`config.mk`:
```
export PLATFORM = ihp-sg13g2
export DESIGN_NAME = fib_index_finder_flat
export DESIGN_NICKNAME = d
export VERILOG_FILES = /design/src/rtl/fib_index_finder_if.sv /design/src/rtl/fib_index_finder.sv /design/src/flat_wrapper.sv
export SDC_FILE = /design/constraint.sdc
export NUM_CORES = 1
export LEC_CHECK = 0
export BUFFER_PORTS_ARGS = -buffer_cell sg13g2_buf_2
export CORE_UTILIZATION = 50
export DETAILED_ROUTE_END_ITERATION = 10
export PLACE_DENSITY = 0.7
export SYNTH_ARGS = -nofsm -noshare
export SYNTH_HDL_FRONTEND = slang
export SYNTH_SLANG_ARGS = --single-unit
```
`constraint.sdc`:
```
create_clock -name clk -period 3.6 [get_ports clk]
set_input_delay 0.54 -clock clk [delete_from_list [all_inputs] [get_ports clk]]
set_output_delay 0.54 -clock clk [all_outputs]
set_load 0.005 [all_outputs]
```
`src/rtl/fib_index_finder_if.sv`:
```
// Start/busy/done handshake bundle for fib_index_finder.
//   start  requester -> finder  request, sampled only while the finder is idle
//   value  requester -> finder  target V, captured on the accepting edge
//   busy   finder -> requester  high while the search iterates
//   done   finder -> requester  one-cycle completion pulse
//   n      finder -> requester  largest index with F(n) <= V, held until next accept
//   found  finder -> requester  1 iff F(n) == V, held with n
interface fib_index_finder_if #(
  parameter int unsigned N_WIDTH = 3,
  parameter int unsigned V_WIDTH = 5
);

  logic               start;
  logic [V_WIDTH-1:0] value;
  logic               busy;
  logic               done;
  logic [N_WIDTH-1:0] n;
  logic               found;

  modport master (
    output start,
    output value,
    input  busy,
    input  done,
    input  n,
    input  found
  );

  modport slave (
    input  start,
    input  value,
    output busy,
    output done,
    output n,
    output found
  );

endinterface

```
`src/rtl/fib_index_finder.sv`:
```
// Inverse Fibonacci lookup: walks F(0)=1, F(1)=1, F(2)=2, ... and returns the largest
// index n (capped at 2**N_WIDTH-1) with F(n) <= V, plus found = (F(n) == V).
//   clk  rising-edge clock
//   rst  synchronous active-high reset; aborts any search in flight without a done pulse
//   bus  slave side of fib_index_finder_if (start/value in, busy/done/n/found out)
// Latency: start accepted at edge E, done pulses after edge E+n+1 (E+1 when V=0).
module fib_index_finder #(
  parameter int unsigned N_WIDTH = 3,
  parameter int unsigned V_WIDTH = 5
) (
  input  logic             clk,
  input  logic             rst,
  fib_index_finder_if.slave bus
);

  // One spare bit so the sequence step past F(N_MAX) never wraps.
  localparam int unsigned S_WIDTH = V_WIDTH + 1;
  localparam logic [N_WIDTH-1:0] N_MAX = '1;

  typedef enum logic [1:0] {
    StIdle,
    StCalc,
    StDone
  } state_e;

  state_e             state_q;
  logic [V_WIDTH-1:0] tgt_q;
  logic [S_WIDTH-1:0] cur_q;
  logic [S_WIDTH-1:0] nxt_q;
  logic [N_WIDTH-1:0] idx_q;
  logic [N_WIDTH-1:0] n_q;
  logic               found_q;
  logic               busy_q;
  logic               done_q;

  logic [S_WIDTH-1:0] tgt_ext;
  logic [S_WIDTH-1:0] sum;

  assign tgt_ext = {1'b0, tgt_q};
  assign sum     = cur_q + nxt_q;

  always_ff @(posedge clk) begin
    if (rst) begin
      state_q <= StIdle;
      tgt_q   <= '0;
      cur_q   <= '0;
      nxt_q   <= '0;
      idx_q   <= '0;
      n_q     <= '0;
      found_q <= 1'b0;
      busy_q  <= 1'b0;
      done_q  <= 1'b0;
    end else begin
      case (state_q)
        StIdle: begin
          done_q <= 1'b0;
          if (bus.start) begin
            tgt_q   <= bus.value;
            cur_q   <= S_WIDTH'(1);
            nxt_q   <= S_WIDTH'(1);
            idx_q   <= '0;
            busy_q  <= 1'b1;
            state_q <= StCalc;
          end
        end

        StCalc: begin
          if (tgt_q == '0) begin
            // No Fibonacci term is <= 0; report index 0, not found.
            n_q     <= '0;
            found_q <= 1'b0;
            busy_q  <= 1'b0;
            done_q  <= 1'b1;
            state_q <= StDone;
          end else if ((nxt_q > tgt_ext) || (idx_q == N_MAX)) begin
            // cur is the last term not exceeding the target (or the cap was hit).
            n_q     <= idx_q;
            found_q <= (cur_q == tgt_ext);
            busy_q  <= 1'b0;
            done_q  <= 1'b1;
            state_q <= StDone;
          end else begin
            cur_q <= nxt_q;
            nxt_q <= sum;
            idx_q <= idx_q + 1'b1;
          end
        end

        StDone: begin
          done_q  <= 1'b0;
          state_q <= StIdle;
        end

        default: begin
          busy_q  <= 1'b0;
          done_q  <= 1'b0;
          state_q <= StIdle;
        end
      endcase
    end
  end

  assign bus.busy  = busy_q;
  assign bus.done  = done_q;
  assign bus.n     = n_q;
  assign bus.found = found_q;

endmodule
```
`src/flat_wrapper.sv`:
```
// flat-port wrapper written by rule: the top's interface ports become plain ports
module fib_index_finder_flat 
#(
  parameter int unsigned N_WIDTH = 3,
  parameter int unsigned V_WIDTH = 5
)
  (clk, rst, bus_start, bus_value, bus_busy, bus_done, bus_n, bus_found);
  fib_index_finder_if #(.N_WIDTH(N_WIDTH), .V_WIDTH(V_WIDTH)) bus_i ();
  input  logic clk;
  input  logic rst;
  input wire logic [$bits(bus_i.start)-1:0] bus_start;
  input wire logic [$bits(bus_i.value)-1:0] bus_value;
  output wire logic [$bits(bus_i.busy)-1:0] bus_busy;
  output wire logic [$bits(bus_i.done)-1:0] bus_done;
  output wire logic [$bits(bus_i.n)-1:0] bus_n;
  output wire logic [$bits(bus_i.found)-1:0] bus_found;
  assign bus_i.start = bus_start;
  assign bus_i.value = bus_value;
  assign bus_busy = bus_i.busy;
  assign bus_done = bus_i.done;
  assign bus_n = bus_i.n;
  assign bus_found = bus_i.found;
  fib_index_finder #(.N_WIDTH(N_WIDTH), .V_WIDTH(V_WIDTH)) u_core (.clk(clk), .rst(rst), .bus(bus_i));
endmodule
```
======== Word-level counts from Yosys, hierarchy flattened ========
Cells that the tools add are included.
storage, ports and cells
  word-level logic and storage cells ...... 58
  register bits after elaboration ......... 28
  input port bits ......................... 8
  output and inout port bits .............. 6
operators by class
  reductions and logical operators ........ 11
  bitwise logic cells ..................... 2
  mux-type cells .......................... 25
  add/sub/neg operators ................... 2
  order comparisons ....................... 1
  equal/unequal tests ..................... 8
operators by type and width
  operator                                                                  number
  6-bit 2-to-1 mux                                                          5
  6-bit one-hot mux with 2 select lines                                     2
  3-bit 2-to-1 mux                                                          5
  1-bit 2-to-1 mux                                                          7
  6-bit adder                                                               1
  6-bit by 5-bit == test with 1-bit output                                  1
  6-bit by 5-bit greater-than comparator with 1-bit output                  1
  2-bit 2-to-1 mux                                                          3
  2-bit inequality test (second input constant)                             3
  3-bit one-hot mux with 2 select lines                                     1
  2-bit AND reduction                                                       3
  5-bit zero test                                                           1
  2-bit one-hot mux with 2 select lines                                     1
  4-bit AND reduction                                                       1
  2-bit nonzero test                                                        2
  3-bit by 1-bit adder with 3-bit output (second input constant)            1
  3-bit == test (second input constant)                                     1
  3-bit by 1-bit inequality test with 1-bit output (second input constant)  1
  1-bit one-hot mux with 3 select lines                                     1
  3-bit AND reduction                                                       1
  2-bit by 1-bit == test with 1-bit output (second input constant)          1
  2-bit == test (second input constant)                                     1
  2-bit zero test                                                           1
  1-bit NOT                                                                 2
  2 further kinds                                                           2

======== Depth between registers and ports, before layout ========
Gate-level depths: netlist (run 1).
  depth after elaboration ................. 5
  depth in mapped cells ................... 7
  depth with buffers taken out ............ 6

======== Worst setup path before layout (run 1) ========
Ideal clock, no wire load.
  path type ............................... input to register
  from .................................... input port bus_start
  to ...................................... register u_core.nxt_q[0]
  setup time .............................. 0.130 ns
  setup slack ............................. 2.391 ns
  buffers on the path ..................... 0
  arrival time ............................ 1.080 ns
  cell stages on the path ................. 5
  cell sequence ........................... nor2b_1 nand2_1 o21ai_1 a21oi_1 nor3_1
between the ends
  cells in the longest elaborated chain, start to end .. 2
RTL lines
  what                                    RTL line                text
  start: declaration                      flat_wrapper.sv:11      input wire logic [$bits(bus_i.start)-1:0] bus_start;
  2-bit inequality test (no source line)  n/a
  4-bit AND reduction (no source line)    n/a
  end signal: assignment                  fib_index_finder.sv:84  nxt_q <= sum;
  end: declaration                        fib_index_finder.sv:29  logic [S_WIDTH-1:0] nxt_q;
No other way between the ends.
A chain may end at the register's enable or synchronous reset.

======== Worst setup path in the final report (run 1) ========
  from .................................... register u_core.tgt_q[1]
  to ...................................... register u_core.nxt_q[2]
between the ends
  cells in the longest elaborated chain, start to end .. 4
  elaborated cells between the ends (all ways) .. 6
RTL lines
  what                                                      RTL line                text
  start: declaration                                        fib_index_finder.sv:27  logic [V_WIDTH-1:0] tgt_q;
  start signal: assignment                                  fib_index_finder.sv:58  tgt_q <= bus.value;
  6-bit by 5-bit greater-than comparator with 1-bit output  fib_index_finder.sv:75  end else if ((nxt_q > tgt_ext) || (idx_q == N_MAX)) begin
  1-bit logical OR                                          fib_index_finder.sv:75
  2-bit inequality test (no source line)                    n/a
  4-bit AND reduction (no source line) (*)                  n/a
Every way passes the cells marked *; elsewhere a longest branch is shown, timed or not.

==> impl_results.html, run 1 <==
<table>
<tr><th>Metric</th><th>Value</th></tr>
<tr><th colspan="2">Layout</th></tr>
<tr><td>Total inserted antenna cells</td><td>0</td></tr>
<tr><td>Share of cells above drive strength 1</td><td>under 10%</td></tr>
<tr><td>Utilization of the core after routing</td><td>58.0%</td></tr>
<tr><td>Number of cells in the finished layout apart from fillers</td><td>247</td></tr>
<tr><td>Relative area change from synthesis to final layout</td><td>12.0%</td></tr>
<tr><td>Net count of the finished layout</td><td>about 260</td></tr>
<tr><td>Final Cell Area</td><td>between 3000 and 4000 µm²</td></tr>
<tr><td>Number of fill cells in the layout</td><td>347</td></tr>
<tr><th colspan="2">Placement</th></tr>
<tr><td>Placed insts</td><td>~240</td></tr>
<tr><td>Area of placed instances</td><td>3290 µm²</td></tr>
<tr><td>Number of buffer cells added on primary ports</td><td>13</td></tr>
<tr><td>Final estimated routing congestion in global placement</td><td>0.466</td></tr>
<tr><td>Total half-perimeter wirelength after legalization and detailed placement</td><td>4020 µm</td></tr>
<tr><th colspan="2">Floorplan</th></tr>
<tr><td>Number of top-level design ports</td><td>14</td></tr>
<tr><td>DIE AREA</td><td>approximately 13000 µm²</td></tr>
<tr><td>Chip height</td><td>approximately 110 µm</td></tr>
<tr><td>N_taps</td><td>0</td></tr>
<tr><td>Core region area</td><td>5810 µm²</td></tr>
<tr><td>DIE WIDTH</td><td>roughly 110 µm</td></tr>
<tr><td>Starting density of the core</td><td>51.7%</td></tr>
<tr><td>Number of placement rows</td><td>20</td></tr>
<tr><th colspan="2">STA</th></tr>
<tr><td>Worst slew margin relative to its limit</td><td>a little under nine tenths</td></tr>
<tr><td>Maximum clock rate</td><td>about 0.65 GHz</td></tr>
<tr><td>Number of slew-limit violations in the final report</td><td>0</td></tr>
<tr><td>Count of endpoints failing hold in the final timing report</td><td>0</td></tr>
<tr><td>Max-fanout violation count</td><td>0</td></tr>
<tr><td>Shortest clock period the worst path allows after layout</td><td>approximately 1500 ps</td></tr>
<tr><td>Worst clock skew</td><td>between 9 and 10 ps</td></tr>
<tr><td>Setup TNS after final layout</td><td>0 ps</td></tr>
<tr><td>Post-route clock period utilization</td><td>42.8%</td></tr>
<tr><td>Tightest hold margin</td><td>roughly 300 ps</td></tr>
<tr><td>Final setup fails</td><td>0</td></tr>
<tr><td>Transition at the pin with the smallest max-transition slack</td><td>roughly 370 ps</td></tr>
<tr><td>RSZ-0062 raised after global routing</td><td>false</td></tr>
<tr><th colspan="2">Detailed routing</th></tr>
<tr><td>DR vias/cell</td><td>around 5.9</td></tr>
<tr><td>Count of vias placed by the detailed router</td><td>about 1.5k</td></tr>
<tr><td>Final WL</td><td>about 5200 µm</td></tr>
<tr><td>Number of optimization iterations in the first detailed-route pass</td><td>4</td></tr>
<tr><td>DRC errors left</td><td>0</td></tr>
<tr><td>Initial drt markers</td><td>90</td></tr>
<tr><td>Routed wirelength normalized by instance count</td><td>~21 µm</td></tr>
<tr><td>Number of nets with antenna violations after detailed routing</td><td>0</td></tr>
<tr><th colspan="2">Worst setup path</th></tr>
<tr><td>Crit Path Class</td><td>flop to flop</td></tr>
<tr><td>Maximum fanout count along the critical path</td><td>8</td></tr>
<tr><td>Data arrival time of the critical path</td><td>1610 ps</td></tr>
<tr><td>CP endpoint kind</td><td>flop</td></tr>
<tr><td>Critical path required time</td><td>3670 ps</td></tr>
<tr><td>Critical Path Start Type</td><td>flop</td></tr>
<tr><th colspan="2">Power</th></tr>
<tr><td>Power density of the placed cells</td><td>~190 nW/µm²</td></tr>
<tr><td>Worst IR Drop VDD</td><td>roughly 0.0017 V</td></tr>
<tr><td>Leakage power summed over all cells</td><td>0.159 µW</td></tr>
<tr><th colspan="2">Clock network</th></tr>
<tr><td>CTS hold repair buffers</td><td>0</td></tr>
<tr><td>Clk buf depth</td><td>2</td></tr>
<tr><td>Post-CTS sizing</td><td>0</td></tr>
<tr><td>Sinks on Clock Net</td><td>28</td></tr>
<tr><td>CTS root buf</td><td>buf_4</td></tr>
<tr><td>TritonCTS clock tree</td><td>done</td></tr>
<tr><td>Insertion delay of the later-clocked pin in the worst-skew pair</td><td>approximately 200 ps</td></tr>
<tr><td>Number of buffers inserted by post-CTS setup repair</td><td>0</td></tr>
<tr><td>Total clock buffers created by CTS</td><td>5</td></tr>
<tr><td>Clock slew at reported path FFs</td><td>60 ps</td></tr>
<tr><td>Htree depth</td><td>2</td></tr>
<tr><th colspan="2">Yosys</th></tr>
<tr><td>Proportion of synthesized area in mux cells</td><td>0.604%</td></tr>
<tr><td>Flops &amp; latches, synth</td><td>28</td></tr>
<tr><td>Synthesized area per cell</td><td>~15 µm²</td></tr>
<tr><td>Fraction of the mapped netlist area in simple logic gates</td><td>31.7%</td></tr>
<tr><td>Dominant combinational cell family by area after synthesis</td><td>simple AND/OR/NAND/NOR gates</td></tr>
<tr><td>Post-Syn Instances</td><td>roughly 200</td></tr>
<tr><td>Synthesized-area fraction occupied by ao, oa, aoi and oai cells</td><td>around an eighth</td></tr>
<tr><td>Number of warnings issued by yosys</td><td>1</td></tr>
<tr><td>Syn Std Cell Area</td><td>approximately 3000 µm²</td></tr>
<tr><td>Xor-xnor portion of the synthesized cell area</td><td>4.35%</td></tr>
<tr><td>Cell variety after synth</td><td>29</td></tr>
<tr><td>Sequential share of the synthesized area</td><td>a little under half</td></tr>
<tr><th colspan="2">Status</th></tr>
<tr><td>Result of the run</td><td>finished clean</td></tr>
<tr><th colspan="2">Global routing</th></tr>
<tr><td>Global-route total usage across every layer</td><td>6.17%</td></tr>
<tr><td>Wire length of the first global-routing pass</td><td>about 8800 µm</td></tr>
<tr><td>Number of global-route vias before repair</td><td>1498</td></tr>
<tr><td>Total grt overflow</td><td>0</td></tr>
<tr><td>Antenna violations before repair</td><td>0</td></tr>
<tr><td>Largest net degree at the start of global routing</td><td>9</td></tr>
<tr><th colspan="2">Hold path</th></tr>
<tr><td>HP Class</td><td>flop to flop</td></tr>
<tr><th colspan="2">Job</th></tr>
<tr><td>Number of max-cap violations</td><td>0</td></tr>
</table>
-- final timing paths --
| kind | start | to | slack, ps | depth (start not counted) |
|---|---|---|---|---|
| max | u_core.tgt_q[1] | u_core.nxt_q[2] | 2060 | 8 |
| min | u_core.bus.done | u_core.bus.done | 290 | 2 |
| max reg2reg | u_core.tgt_q[1] | u_core.nxt_q[2] | 2060 | 8 |
| min reg2reg | u_core.bus.done | u_core.bus.done | 290 | 2 |
-- registers in the layout (all words and copies together), names as in the netlist --
register / cells
u_core.bus.busy: 1
u_core.bus.done: 1
u_core.bus.found: 1
u_core.bus.n: 3
u_core.cur_q: 6
u_core.idx_q: 3
u_core.nxt_q: 6
u_core.state_q: 2
u_core.tgt_q: 5
-- power by group --
group	internal (µW)	switching, µW
clock network	51.5	65.1
registers	435	8.02
logic	23.1	40.2
total	509	113
-- cell families after synthesis --
group	after synthesis
AND/OR/NAND/NOR	106
buffers and inverters	16
multiplexers	1
AO/OA/AOI/OAI	40
flip-flops	28
XOR/XNOR	9
other	1
-- area by class of cell --
cell class | count | area (µm²) | share of cell area (%)
multi-input cells | 156 | 1490 | 44.3
clock buffers | 5 | 72.6 | 2.16
inverters | 9 | 50.8 | 1.51
repair buffers | 21 | 176 | 5.23
flip-flops and latches | 28 | 1370 | 40.8
tie cells | 28 | 203 | 6.04
-- metal layers --
| metal | track usage (%) | up-vias | wire (µm) |
|---|---|---|---|
| Metal1 | - | 776 | - |
| Metal2 | 16.2 | 663 | 2940 |
| Metal3 | 9.30 | 18 | 2160 |
| Metal4 | 0 | 0 | 69 |
| Metal5 | 0 | - | 0 |
-- metrics by stage --
stage	power (µW)	setup WS [ps]
CTS	626	2070
finish	623	2060
global placement	510	2140
detailed placement	511	2090
global route	647	1850
floorplan	493	2390
-- synthesized netlist by cell type (all sizes together) --
cell    count  share of area [%]
nor2       12                3.0
or2         9                2.7
inv         9                1.7
nand2b      6                1.8
nor4        3                1.1
o21ai       7                2.1
a22oi       1               0.36
a21o        1               0.42
a221oi      3                1.4
tiehi       1               0.24
xor2        5                2.4
and4        1               0.48
nor3        7                2.1
and2        8                2.4
dfrbpq     28                 46
mux2        1               0.60
xnor2       4                1.9
a21oi      28                8.6
nand3      10                3.0
or4         2               0.97
nand4       5                1.8
nand2      28                6.8
nand3b      8                3.4
buf         7                2.8
nor2b       7                2.1
-- critical path: stages, from the launching register on --
cell and delay (ps):
dfrbpq_1 220, nor3_1 110, nand3_1 280, nand4_1 190, nor2_2 90, buf_1 140
buf_1 160, nand3b_1 130, a21oi_1 100
-- cell usage in the layout (no fill, tap or decap) --
cell / instances
a21oi_1: 27
nand2_1: 28
buf_4: 5
nor2b_1: 7
or4_1: 2
o21ai_1: 7
nand4_1: 5
dfrbpq_1: 28
inv_2: 1
a22oi_1: 1
nor2_1: 11
tiehi: 28
nor4_1: 3
xor2_1: 5
a21o_1: 1
nand3_1: 10
and4_1: 1
a221oi_1: 3
inv_1: 8
xnor2_1: 4
mux2_1: 1
buf_1: 8
nand3b_1: 8
a21oi_2: 1
nand2b_1: 6
buf_2: 13
nor3_1: 7
nor2_2: 1
or2_1: 9
and2_1: 8
(Power assumes the default switching activity.)
==> run 2, diff against run 1 <==
--- a/config.mk
+++ b/config.mk
@@ -8,7 +8,7 @@
 export BUFFER_PORTS_ARGS = -buffer_cell sg13g2_buf_2
 export CORE_UTILIZATION = 50
 export DETAILED_ROUTE_END_ITERATION = 10
-export PLACE_DENSITY = 0.7
+export PLACE_DENSITY = 0.73
 export SYNTH_ARGS = -nofsm -noshare
 export SYNTH_HDL_FRONTEND = slang
 export SYNTH_SLANG_ARGS = --single-unit
==> constraint.sdc (replaced) <==
create_clock -name clk -period 1.4 [get_ports clk]
set_input_delay 0.21 -clock clk [delete_from_list [all_inputs] [get_ports clk]]
set_output_delay 0.21 -clock clk [all_outputs]
set_load 0.005 [all_outputs]
==> run 2 against run 1 <==
Via count rose by 4.4%. Sequential share of layout area fell by 1.3 points. Count of clock-buffer cells in the layout did not move. Non-clock buffer count rose by 15. Hold slack got worse by 120 ps. Cell count rose by 6.1%. Flip-flop and latch count did not move. Clock power rose to 2.6 times the previous value. Cell area rose by 3.6%. Critical path type unchanged. Largest cell class unchanged.
==> impl_results.html, run 2 (synthesized netlist as in run 1, its figures left out) <==
<table>
<tr><th>Metric</th><th>Value</th></tr>
<tr><th colspan="2">STA</th></tr>
<tr><td>RSZ-0062 raised after global routing</td><td>false</td></tr>
<tr><td>Setup TNS after final layout</td><td>0 ps</td></tr>
<tr><td>Count of endpoints failing hold in the final timing report</td><td>0</td></tr>
<tr><td>Final setup fails</td><td>0</td></tr>
<tr><td>Worst clock skew</td><td>8.40 ps</td></tr>
<tr><td>Max-fanout violation count</td><td>0</td></tr>
<tr><td>Maximum clock rate</td><td>between 0.7 and 0.8 GHz</td></tr>
<tr><td>Post-route clock period utilization</td><td>between 90% and 100%</td></tr>
<tr><td>Tightest hold margin</td><td>around 170 ps</td></tr>
<tr><td>Setup WS post-layout</td><td>roughly 110 ps</td></tr>
<tr><td>Transition at the pin with the smallest max-transition slack</td><td>roughly 240 ps</td></tr>
<tr><td>Shortest clock period the worst path allows after layout</td><td>approximately 1300 ps</td></tr>
<tr><td>Worst slew margin relative to its limit</td><td>90.6%</td></tr>
<tr><td>Number of slew-limit violations in the final report</td><td>0</td></tr>
<tr><th colspan="2">Placement</th></tr>
<tr><td>Final estimated routing congestion in global placement</td><td>around 0.47</td></tr>
<tr><td>Total half-perimeter wirelength after legalization and detailed placement</td><td>slightly above 4000 µm</td></tr>
<tr><td>Setup WS pre-CTS</td><td>about 72 ps</td></tr>
<tr><td>Number of buffer cells added on primary ports</td><td>13</td></tr>
<tr><th colspan="2">Power</th></tr>
<tr><td>Worst IR Drop VDD</td><td>between 0.003 and 0.004 V</td></tr>
<tr><td>Net load switching power</td><td>297 µW</td></tr>
<tr><td>Switching part of the total</td><td>between 15 and 20%</td></tr>
<tr><td>Internal power summed over all cells</td><td>between 1000 and 1500 µW</td></tr>
<tr><td>Power density of the placed cells</td><td>approximately 460 nW/µm²</td></tr>
<tr><td>Leakage power summed over all cells</td><td>about 0.16 µW</td></tr>
<tr><td>Fraction of power consumed by sequential logic</td><td>between 70% and 80%</td></tr>
<tr><td>Share of total power in the clock network</td><td>18.6%</td></tr>
<tr><td>Relative contribution of combinational cells to total power</td><td>between 10% and 20%</td></tr>
<tr><th colspan="2">Worst setup path</th></tr>
<tr><td>Critical path required time</td><td>between 1000 and 1500 ps</td></tr>
<tr><td>Cell repeated most along the worst path</td><td>nand2b_1</td></tr>
<tr><td>CP endpoint kind</td><td>flop</td></tr>
<tr><td>Maximum fanout count along the critical path</td><td>5</td></tr>
<tr><td>CP max-delay cell</td><td>dfrbpq_2</td></tr>
<tr><td>Critical-path cell list</td><td>nand2b_1 -&gt; a221oi_1 -&gt; a21oi_2 -&gt; o21ai_1 -&gt; buf_1 -&gt; nand2b_1 -&gt; nand3b_1</td></tr>
<tr><td>Data arrival time of the critical path</td><td>between 1000 and 1500 ps</td></tr>
<tr><td>Critical Path Start Type</td><td>flop</td></tr>
<tr><td>Crit Path Class</td><td>flop to flop</td></tr>
<tr><td>Slowest stage delay, CP</td><td>around 220 ps</td></tr>
<tr><td>CP Buf/Inv Count</td><td>1</td></tr>
<tr><td>Dominant delay contributor by cell family on the critical path</td><td>compound AO/OA/AOI/OAI gates</td></tr>
<tr><th colspan="2">Global routing</th></tr>
<tr><td>Global-route total usage across every layer</td><td>under 10%</td></tr>
<tr><td>Largest net degree at the start of global routing</td><td>9</td></tr>
<tr><td>Number of global-route vias before repair</td><td>between 1.5k and 2k</td></tr>
<tr><td>Wire length of the first global-routing pass</td><td>approximately 8500 µm</td></tr>
<tr><td>Total grt overflow</td><td>0</td></tr>
<tr><td>Antenna violations before repair</td><td>0</td></tr>
<tr><th colspan="2">Clock network</th></tr>
<tr><td>Clock slew at reported path FFs</td><td>about 60 ps</td></tr>
<tr><td>Total clock buffers created by CTS</td><td>5</td></tr>
<tr><td>TritonCTS clock tree</td><td>done</td></tr>
<tr><td>CTS hold repair buffers</td><td>0</td></tr>
<tr><td>Sinks on Clock Net</td><td>28</td></tr>
<tr><td>Clk buf depth</td><td>2</td></tr>
<tr><td>Insertion delay of the later-clocked pin in the worst-skew pair</td><td>~200 ps</td></tr>
<tr><td>Htree depth</td><td>2</td></tr>
<tr><td>CTS root buf</td><td>buf_4</td></tr>
<tr><th colspan="2">Detailed routing</th></tr>
<tr><td>Count of vias placed by the detailed router</td><td>1521</td></tr>
<tr><td>DR vias/cell</td><td>5.81</td></tr>
<tr><td>DRC errors left</td><td>0</td></tr>
<tr><td>Final WL</td><td>~5200 µm</td></tr>
<tr><td>Initial drt markers</td><td>roughly 110</td></tr>
<tr><td>Number of nets with antenna violations after detailed routing</td><td>0</td></tr>
<tr><td>Number of optimization iterations in the first detailed-route pass</td><td>4</td></tr>
<tr><td>Routed wirelength normalized by instance count</td><td>around 20 µm</td></tr>
<tr><th colspan="2">Floorplan</th></tr>
<tr><td>DIE AREA</td><td>12700 µm²</td></tr>
<tr><td>Core region area</td><td>5810 µm²</td></tr>
<tr><td>Starting density of the core</td><td>just over 50%</td></tr>
<tr><td>N_taps</td><td>0</td></tr>
<tr><td>Number of placement rows</td><td>20</td></tr>
<tr><td>DIE WIDTH</td><td>113 µm</td></tr>
<tr><td>Chip height</td><td>113 µm</td></tr>
<tr><td>Number of top-level design ports</td><td>14</td></tr>
<tr><th colspan="2">Job</th></tr>
<tr><td>Number of max-cap violations</td><td>0</td></tr>
<tr><th colspan="2">Layout</th></tr>
<tr><td>Commonest cells after routing, fill and taps aside</td><td>nand2_1 (28), tiehi (28), a21oi_1 (27), dfrbpq_1 (27)</td></tr>
<tr><td>Share of cells above drive strength 1</td><td>10.3%</td></tr>
<tr><td>Total inserted antenna cells</td><td>0</td></tr>
<tr><td>Largest registers ranked by flip-flop count</td><td>u_core.cur_q (6), u_core.nxt_q (6), u_core.tgt_q (5)</td></tr>
<tr><td>Number of fill cells in the layout</td><td>about 320</td></tr>
<tr><td>Net count of the finished layout</td><td>about 270</td></tr>
<tr><td>Relative area change from synthesis to final layout</td><td>16.0%</td></tr>
<tr><td>Utilization of the core after routing</td><td>roughly three fifths</td></tr>
<tr><th colspan="2">Hold path</th></tr>
<tr><td>HP Class</td><td>input pin to flop</td></tr>
<tr><th colspan="2">Status</th></tr>
<tr><td>Result of the run</td><td>finished clean</td></tr>
</table>
run 2: stage by stage:
stage	instance area, µm²	instances	total power (µW)
detailed placement	3390	254	1330
floorplan	3200	228	1270
finish	3490	262	1620
global route	3490	262	1670
global placement	3390	254	1330
CTS	3460	259	1620
run 2: final timing paths:
kind / startpoint / to / slack [ps] / depth (start not counted)
max reg2reg: u_core.tgt_q[2] / u_core.nxt_q[3] / 110 / 7
max: u_core.tgt_q[2] / u_core.nxt_q[3] / 110 / 7
min reg2reg: u_core.bus.done / u_core.bus.done / 300 / 2
min: bus_value[0] / u_core.tgt_q[0] / 170 / 3
run 2: power groups by stage:
stage               logic, µW  registers (µW)  clock network [µW]
floorplan                 121            1150                   0
global placement          173            1150                   0
detailed placement        175            1150                   0
CTS                       176            1140                 303
global route              204            1140                 332
finish                    182            1140                 300
run 2: worst reg2reg max path, stage by stage, from the launching register on:
cell and delay, ps:
dfrbpq_2 220, nand2b_1 90, a221oi_1 220, a21oi_2 150, o21ai_1 160, buf_1 140, nand2b_1 80, nand3b_1 90
run 2: layout make-up:
cell class / instances / area, µm² / area share [%]
clock buffer: 5 / 72.6 / 2.08
timing repair buffer: 36 / 294 / 8.43
tie: 28 / 203 / 5.83
inverter: 9 / 50.8 / 1.46
multi-input combinational: 156 / 1490 / 42.8
sequential: 28 / 1370 / 39.4
run 2: timing repair:
item | CTS | global route
setup buffers | 0 | 3
resized for setup | 0 | 3
setup endpoints to repair | 0 | 14
endpoints found under the hold margin | 0 | 0
run 2: layer usage:
metal / part of all wire [%] / wire, µm / track usage [%] / vias up
Metal3: 44 / 2290 / 9.22 / 21
Metal5: 0 / 0 / 0 / -
Metal2: 54 / 2760 / 15.0 / 687
Metal4: 1.9 / 98 / 0 / 0
Metal1: - / - / - / 813
==> run 3, diff against run 2 <==
--- a/config.mk
+++ b/config.mk
@@ -7,8 +7,10 @@
 export LEC_CHECK = 0
 export BUFFER_PORTS_ARGS = -buffer_cell sg13g2_buf_2
 export CORE_UTILIZATION = 50
+export CTS_BUF_LIST = sg13g2_buf_4 sg13g2_buf_8
 export DETAILED_ROUTE_END_ITERATION = 10
-export PLACE_DENSITY = 0.73
+export GPL_TIMING_DRIVEN = 0
+export PLACE_DENSITY = 0.7
 export SYNTH_ARGS = -nofsm -noshare
 export SYNTH_HDL_FRONTEND = slang
 export SYNTH_SLANG_ARGS = --single-unit
==> constraint.sdc (replaced) <==
create_clock -name clk -period 1.6 [get_ports clk]
set_input_delay 0.24 -clock clk [delete_from_list [all_inputs] [get_ports clk]]
set_output_delay 0.24 -clock clk [all_outputs]
set_load 0.005 [all_outputs]
==> run 3 against run 2 <==
Global-route usage is 0.45 points higher. Fmax decreased by 13%. Cell area is 1.4% lower. Worst setup slack improved by 15 ps. Critical endpoint is now u_core.bus.n[0]. Largest cell class unchanged. Highest routed layer unchanged.
==> impl_results.html, run 3 (synthesized netlist as in run 1, its figures left out) <==
<table>
<tr><th>Metric</th><th>Value</th></tr>
<tr><th colspan="2">Detailed routing</th></tr>
<tr><td>Routed wirelength normalized by instance count</td><td>between 20 and 25 µm</td></tr>
<tr><td>DR vias/cell</td><td>5.94</td></tr>
<tr><td>Count of vias placed by the detailed router</td><td>roughly 1.5k</td></tr>
<tr><td>DRC errors left</td><td>0</td></tr>
<tr><td>Final WL</td><td>between 5000 and 6000 µm</td></tr>
<tr><td>Number of nets with antenna violations after detailed routing</td><td>0</td></tr>
<tr><td>Initial drt markers</td><td>a little over 90</td></tr>
<tr><td>Number of optimization iterations in the first detailed-route pass</td><td>4</td></tr>
<tr><th colspan="2">Placement</th></tr>
<tr><td>Number of buffer cells added on primary ports</td><td>12</td></tr>
<tr><td>Total half-perimeter wirelength after legalization and detailed placement</td><td>approximately 4000 µm</td></tr>
<tr><td>Final estimated routing congestion in global placement</td><td>~0.47</td></tr>
<tr><th colspan="2">Global routing</th></tr>
<tr><td>Largest net degree at the start of global routing</td><td>9</td></tr>
<tr><td>Antenna violations before repair</td><td>0</td></tr>
<tr><td>Wire length of the first global-routing pass</td><td>roughly 8700 µm</td></tr>
<tr><td>Global-route total usage across every layer</td><td>around 6.3%</td></tr>
<tr><td>Number of global-route vias before repair</td><td>1445</td></tr>
<tr><td>Total grt overflow</td><td>0</td></tr>
<tr><th colspan="2">STA</th></tr>
<tr><td>Number of slew-limit violations in the final report</td><td>0</td></tr>
<tr><td>Shortest clock period the worst path allows after layout</td><td>1470 ps</td></tr>
<tr><td>RSZ-0062 raised after global routing</td><td>true</td></tr>
<tr><td>Final setup fails</td><td>0</td></tr>
<tr><td>Count of endpoints failing hold in the final timing report</td><td>0</td></tr>
<tr><td>Max-fanout violation count</td><td>0</td></tr>
<tr><td>Maximum clock rate</td><td>just under 0.7 GHz</td></tr>
<tr><td>Worst slew margin relative to its limit</td><td>approximately 87%</td></tr>
<tr><td>Transition at the pin with the smallest max-transition slack</td><td>332 ps</td></tr>
<tr><td>Post-route clock period utilization</td><td>92.0%</td></tr>
<tr><td>Worst clock skew</td><td>6.58 ps</td></tr>
<tr><th colspan="2">Layout</th></tr>
<tr><td>Number of fill cells in the layout</td><td>between 300 and 400</td></tr>
<tr><td>Total inserted antenna cells</td><td>0</td></tr>
<tr><td>Relative area change from synthesis to final layout</td><td>14.4%</td></tr>
<tr><td>Register area</td><td>1370 µm²</td></tr>
<tr><td>Net count of the finished layout</td><td>262</td></tr>
<tr><td>Utilization of the core after routing</td><td>between 50% and 60%</td></tr>
<tr><td>Area of the multi-input gates</td><td>1490 µm²</td></tr>
<tr><td>Commonest cells after routing, fill and taps aside</td><td>nand2_1 (28), dfrbpq_1 (28), tiehi (28), a21oi_1 (27), buf_2 (14)</td></tr>
<tr><td>Share of cells above drive strength 1</td><td>a little under a tenth</td></tr>
<tr><td>Largest registers ranked by flip-flop count</td><td>u_core.cur_q (6), u_core.nxt_q (6), u_core.tgt_q (5)</td></tr>
<tr><th colspan="2">Floorplan</th></tr>
<tr><td>N_taps</td><td>0</td></tr>
<tr><td>Core region area</td><td>5810 µm²</td></tr>
<tr><td>DIE WIDTH</td><td>about 110 µm</td></tr>
<tr><td>DIE AREA</td><td>about 13000 µm²</td></tr>
<tr><td>Number of placement rows</td><td>20</td></tr>
<tr><td>Starting density of the core</td><td>51.7%</td></tr>
<tr><td>Chip height</td><td>between 100 and 150 µm</td></tr>
<tr><td>Number of top-level design ports</td><td>14</td></tr>
<tr><th colspan="2">Hold path</th></tr>
<tr><td>HP Class</td><td>input pin to flop</td></tr>
<tr><th colspan="2">Worst setup path</th></tr>
<tr><td>Maximum fanout count along the critical path</td><td>8</td></tr>
<tr><td>Critical path required time</td><td>1670 ps</td></tr>
<tr><td>Data arrival time of the critical path</td><td>1540 ps</td></tr>
<tr><td>Crit Path Class</td><td>flop to flop</td></tr>
<tr><td>Critical Path Start Type</td><td>flop</td></tr>
<tr><td>CP endpoint kind</td><td>flop</td></tr>
<tr><th colspan="2">Clock network</th></tr>
<tr><td>Clk buf depth</td><td>2</td></tr>
<tr><td>TritonCTS clock tree</td><td>done</td></tr>
<tr><td>Total clock buffers created by CTS</td><td>5</td></tr>
<tr><td>Htree depth</td><td>2</td></tr>
<tr><td>Insertion delay of the later-clocked pin in the worst-skew pair</td><td>about 200 ps</td></tr>
<tr><td>CTS root buf</td><td>buf_4</td></tr>
<tr><td>Clock slew at reported path FFs</td><td>around 50 ps</td></tr>
<tr><td>Sinks on Clock Net</td><td>28</td></tr>
<tr><td>CTS hold repair buffers</td><td>0</td></tr>
<tr><th colspan="2">Power</th></tr>
<tr><td>Tot Pwr</td><td>1410 µW</td></tr>
<tr><td>Power density of the placed cells</td><td>~410 nW/µm²</td></tr>
<tr><td>Worst IR Drop VDD</td><td>about 0.0052 V</td></tr>
<tr><td>Leakage power summed over all cells</td><td>0.159 µW</td></tr>
<tr><th colspan="2">Status</th></tr>
<tr><td>Result of the run</td><td>finished clean</td></tr>
<tr><th colspan="2">Job</th></tr>
<tr><td>Number of max-cap violations</td><td>0</td></tr>
</table>
==> run 3: path summary, 6_finish.rpt <==
| kind | cells past startpoint | start | end | slack [ps] |
|---|---|---|---|---|
| max reg2reg | 7 | u_core.nxt_q[3] | u_core.bus.n[0] | 130 |
| min reg2reg | 2 | u_core.bus.done | u_core.bus.done | 290 |
| min | 3 | bus_value[2] | u_core.tgt_q[2] | 210 |
| max | 7 | u_core.nxt_q[3] | u_core.bus.n[0] | 130 |
==> run 3: what timing repair did <==
action | 4_1_cts | 5_1_grt
endpoints found under the hold margin | 0 | 0
setup endpoints to repair | 8 | 11
resized for setup | 0 | 2
pin swaps | 1 | 1
setup buffers | 1 | 1
==> run 3: critical path, stage by stage (launching register included) <==
cell	delay (ps)
dfrbpq_1	190
buf_8	80
buf_1	140
a221oi_1	240
a21oi_2	160
o21ai_1	320
or2_1	160
a21oi_1	70
==> run 3: metrics by stage <==
stage / instances / area, µm² / hold slack [ps] / worst slack (ps) / setup TNS, ps
CTS: 251 / 3430 / 200 / 49.7 / 0
floorplan: 228 / 3200 / 273 / 411 / 0
detailed placement: 245 / 3350 / 285 / -74.9 / -304
global placement: 240 / 3310 / 280 / 186 / 0
global route: 252 / 3440 / 203 / 0.578 / 0
finish: 252 / 3440 / 207 / 128 / 0
==> run 3: power breakdown <==
| group | switching, µW | internal, µW |
|---|---|---|
| clock network | 141 | 116 |
| registers | 18.2 | 978 |
| logic | 95.2 | 58.1 |
| total | 255 | 1150 |
==> run 3: cell type report <==
| cell class | instances | share of cell area [%] |
|---|---|---|
| buffer | 7 | 2.43 |
| clock buffer | 5 | 2.11 |
| inverter | 9 | 1.48 |
| multi-input combinational | 156 | 43.4 |
| sequential | 28 | 39.9 |
| tie | 28 | 5.91 |
| timing repair buffer | 19 | 4.75 |
==> run 3: layer usage <==
| layer | global-route usage (%) | up-vias | wire [µm] |
|---|---|---|---|
| Metal1 | - | 791 | - |
| Metal4 | 0 | 0 | 259 |
| Metal2 | 17.1 | 667 | 2840 |
| Metal3 | 9.19 | 40 | 2240 |
| Metal5 | 0 | - | 0 |
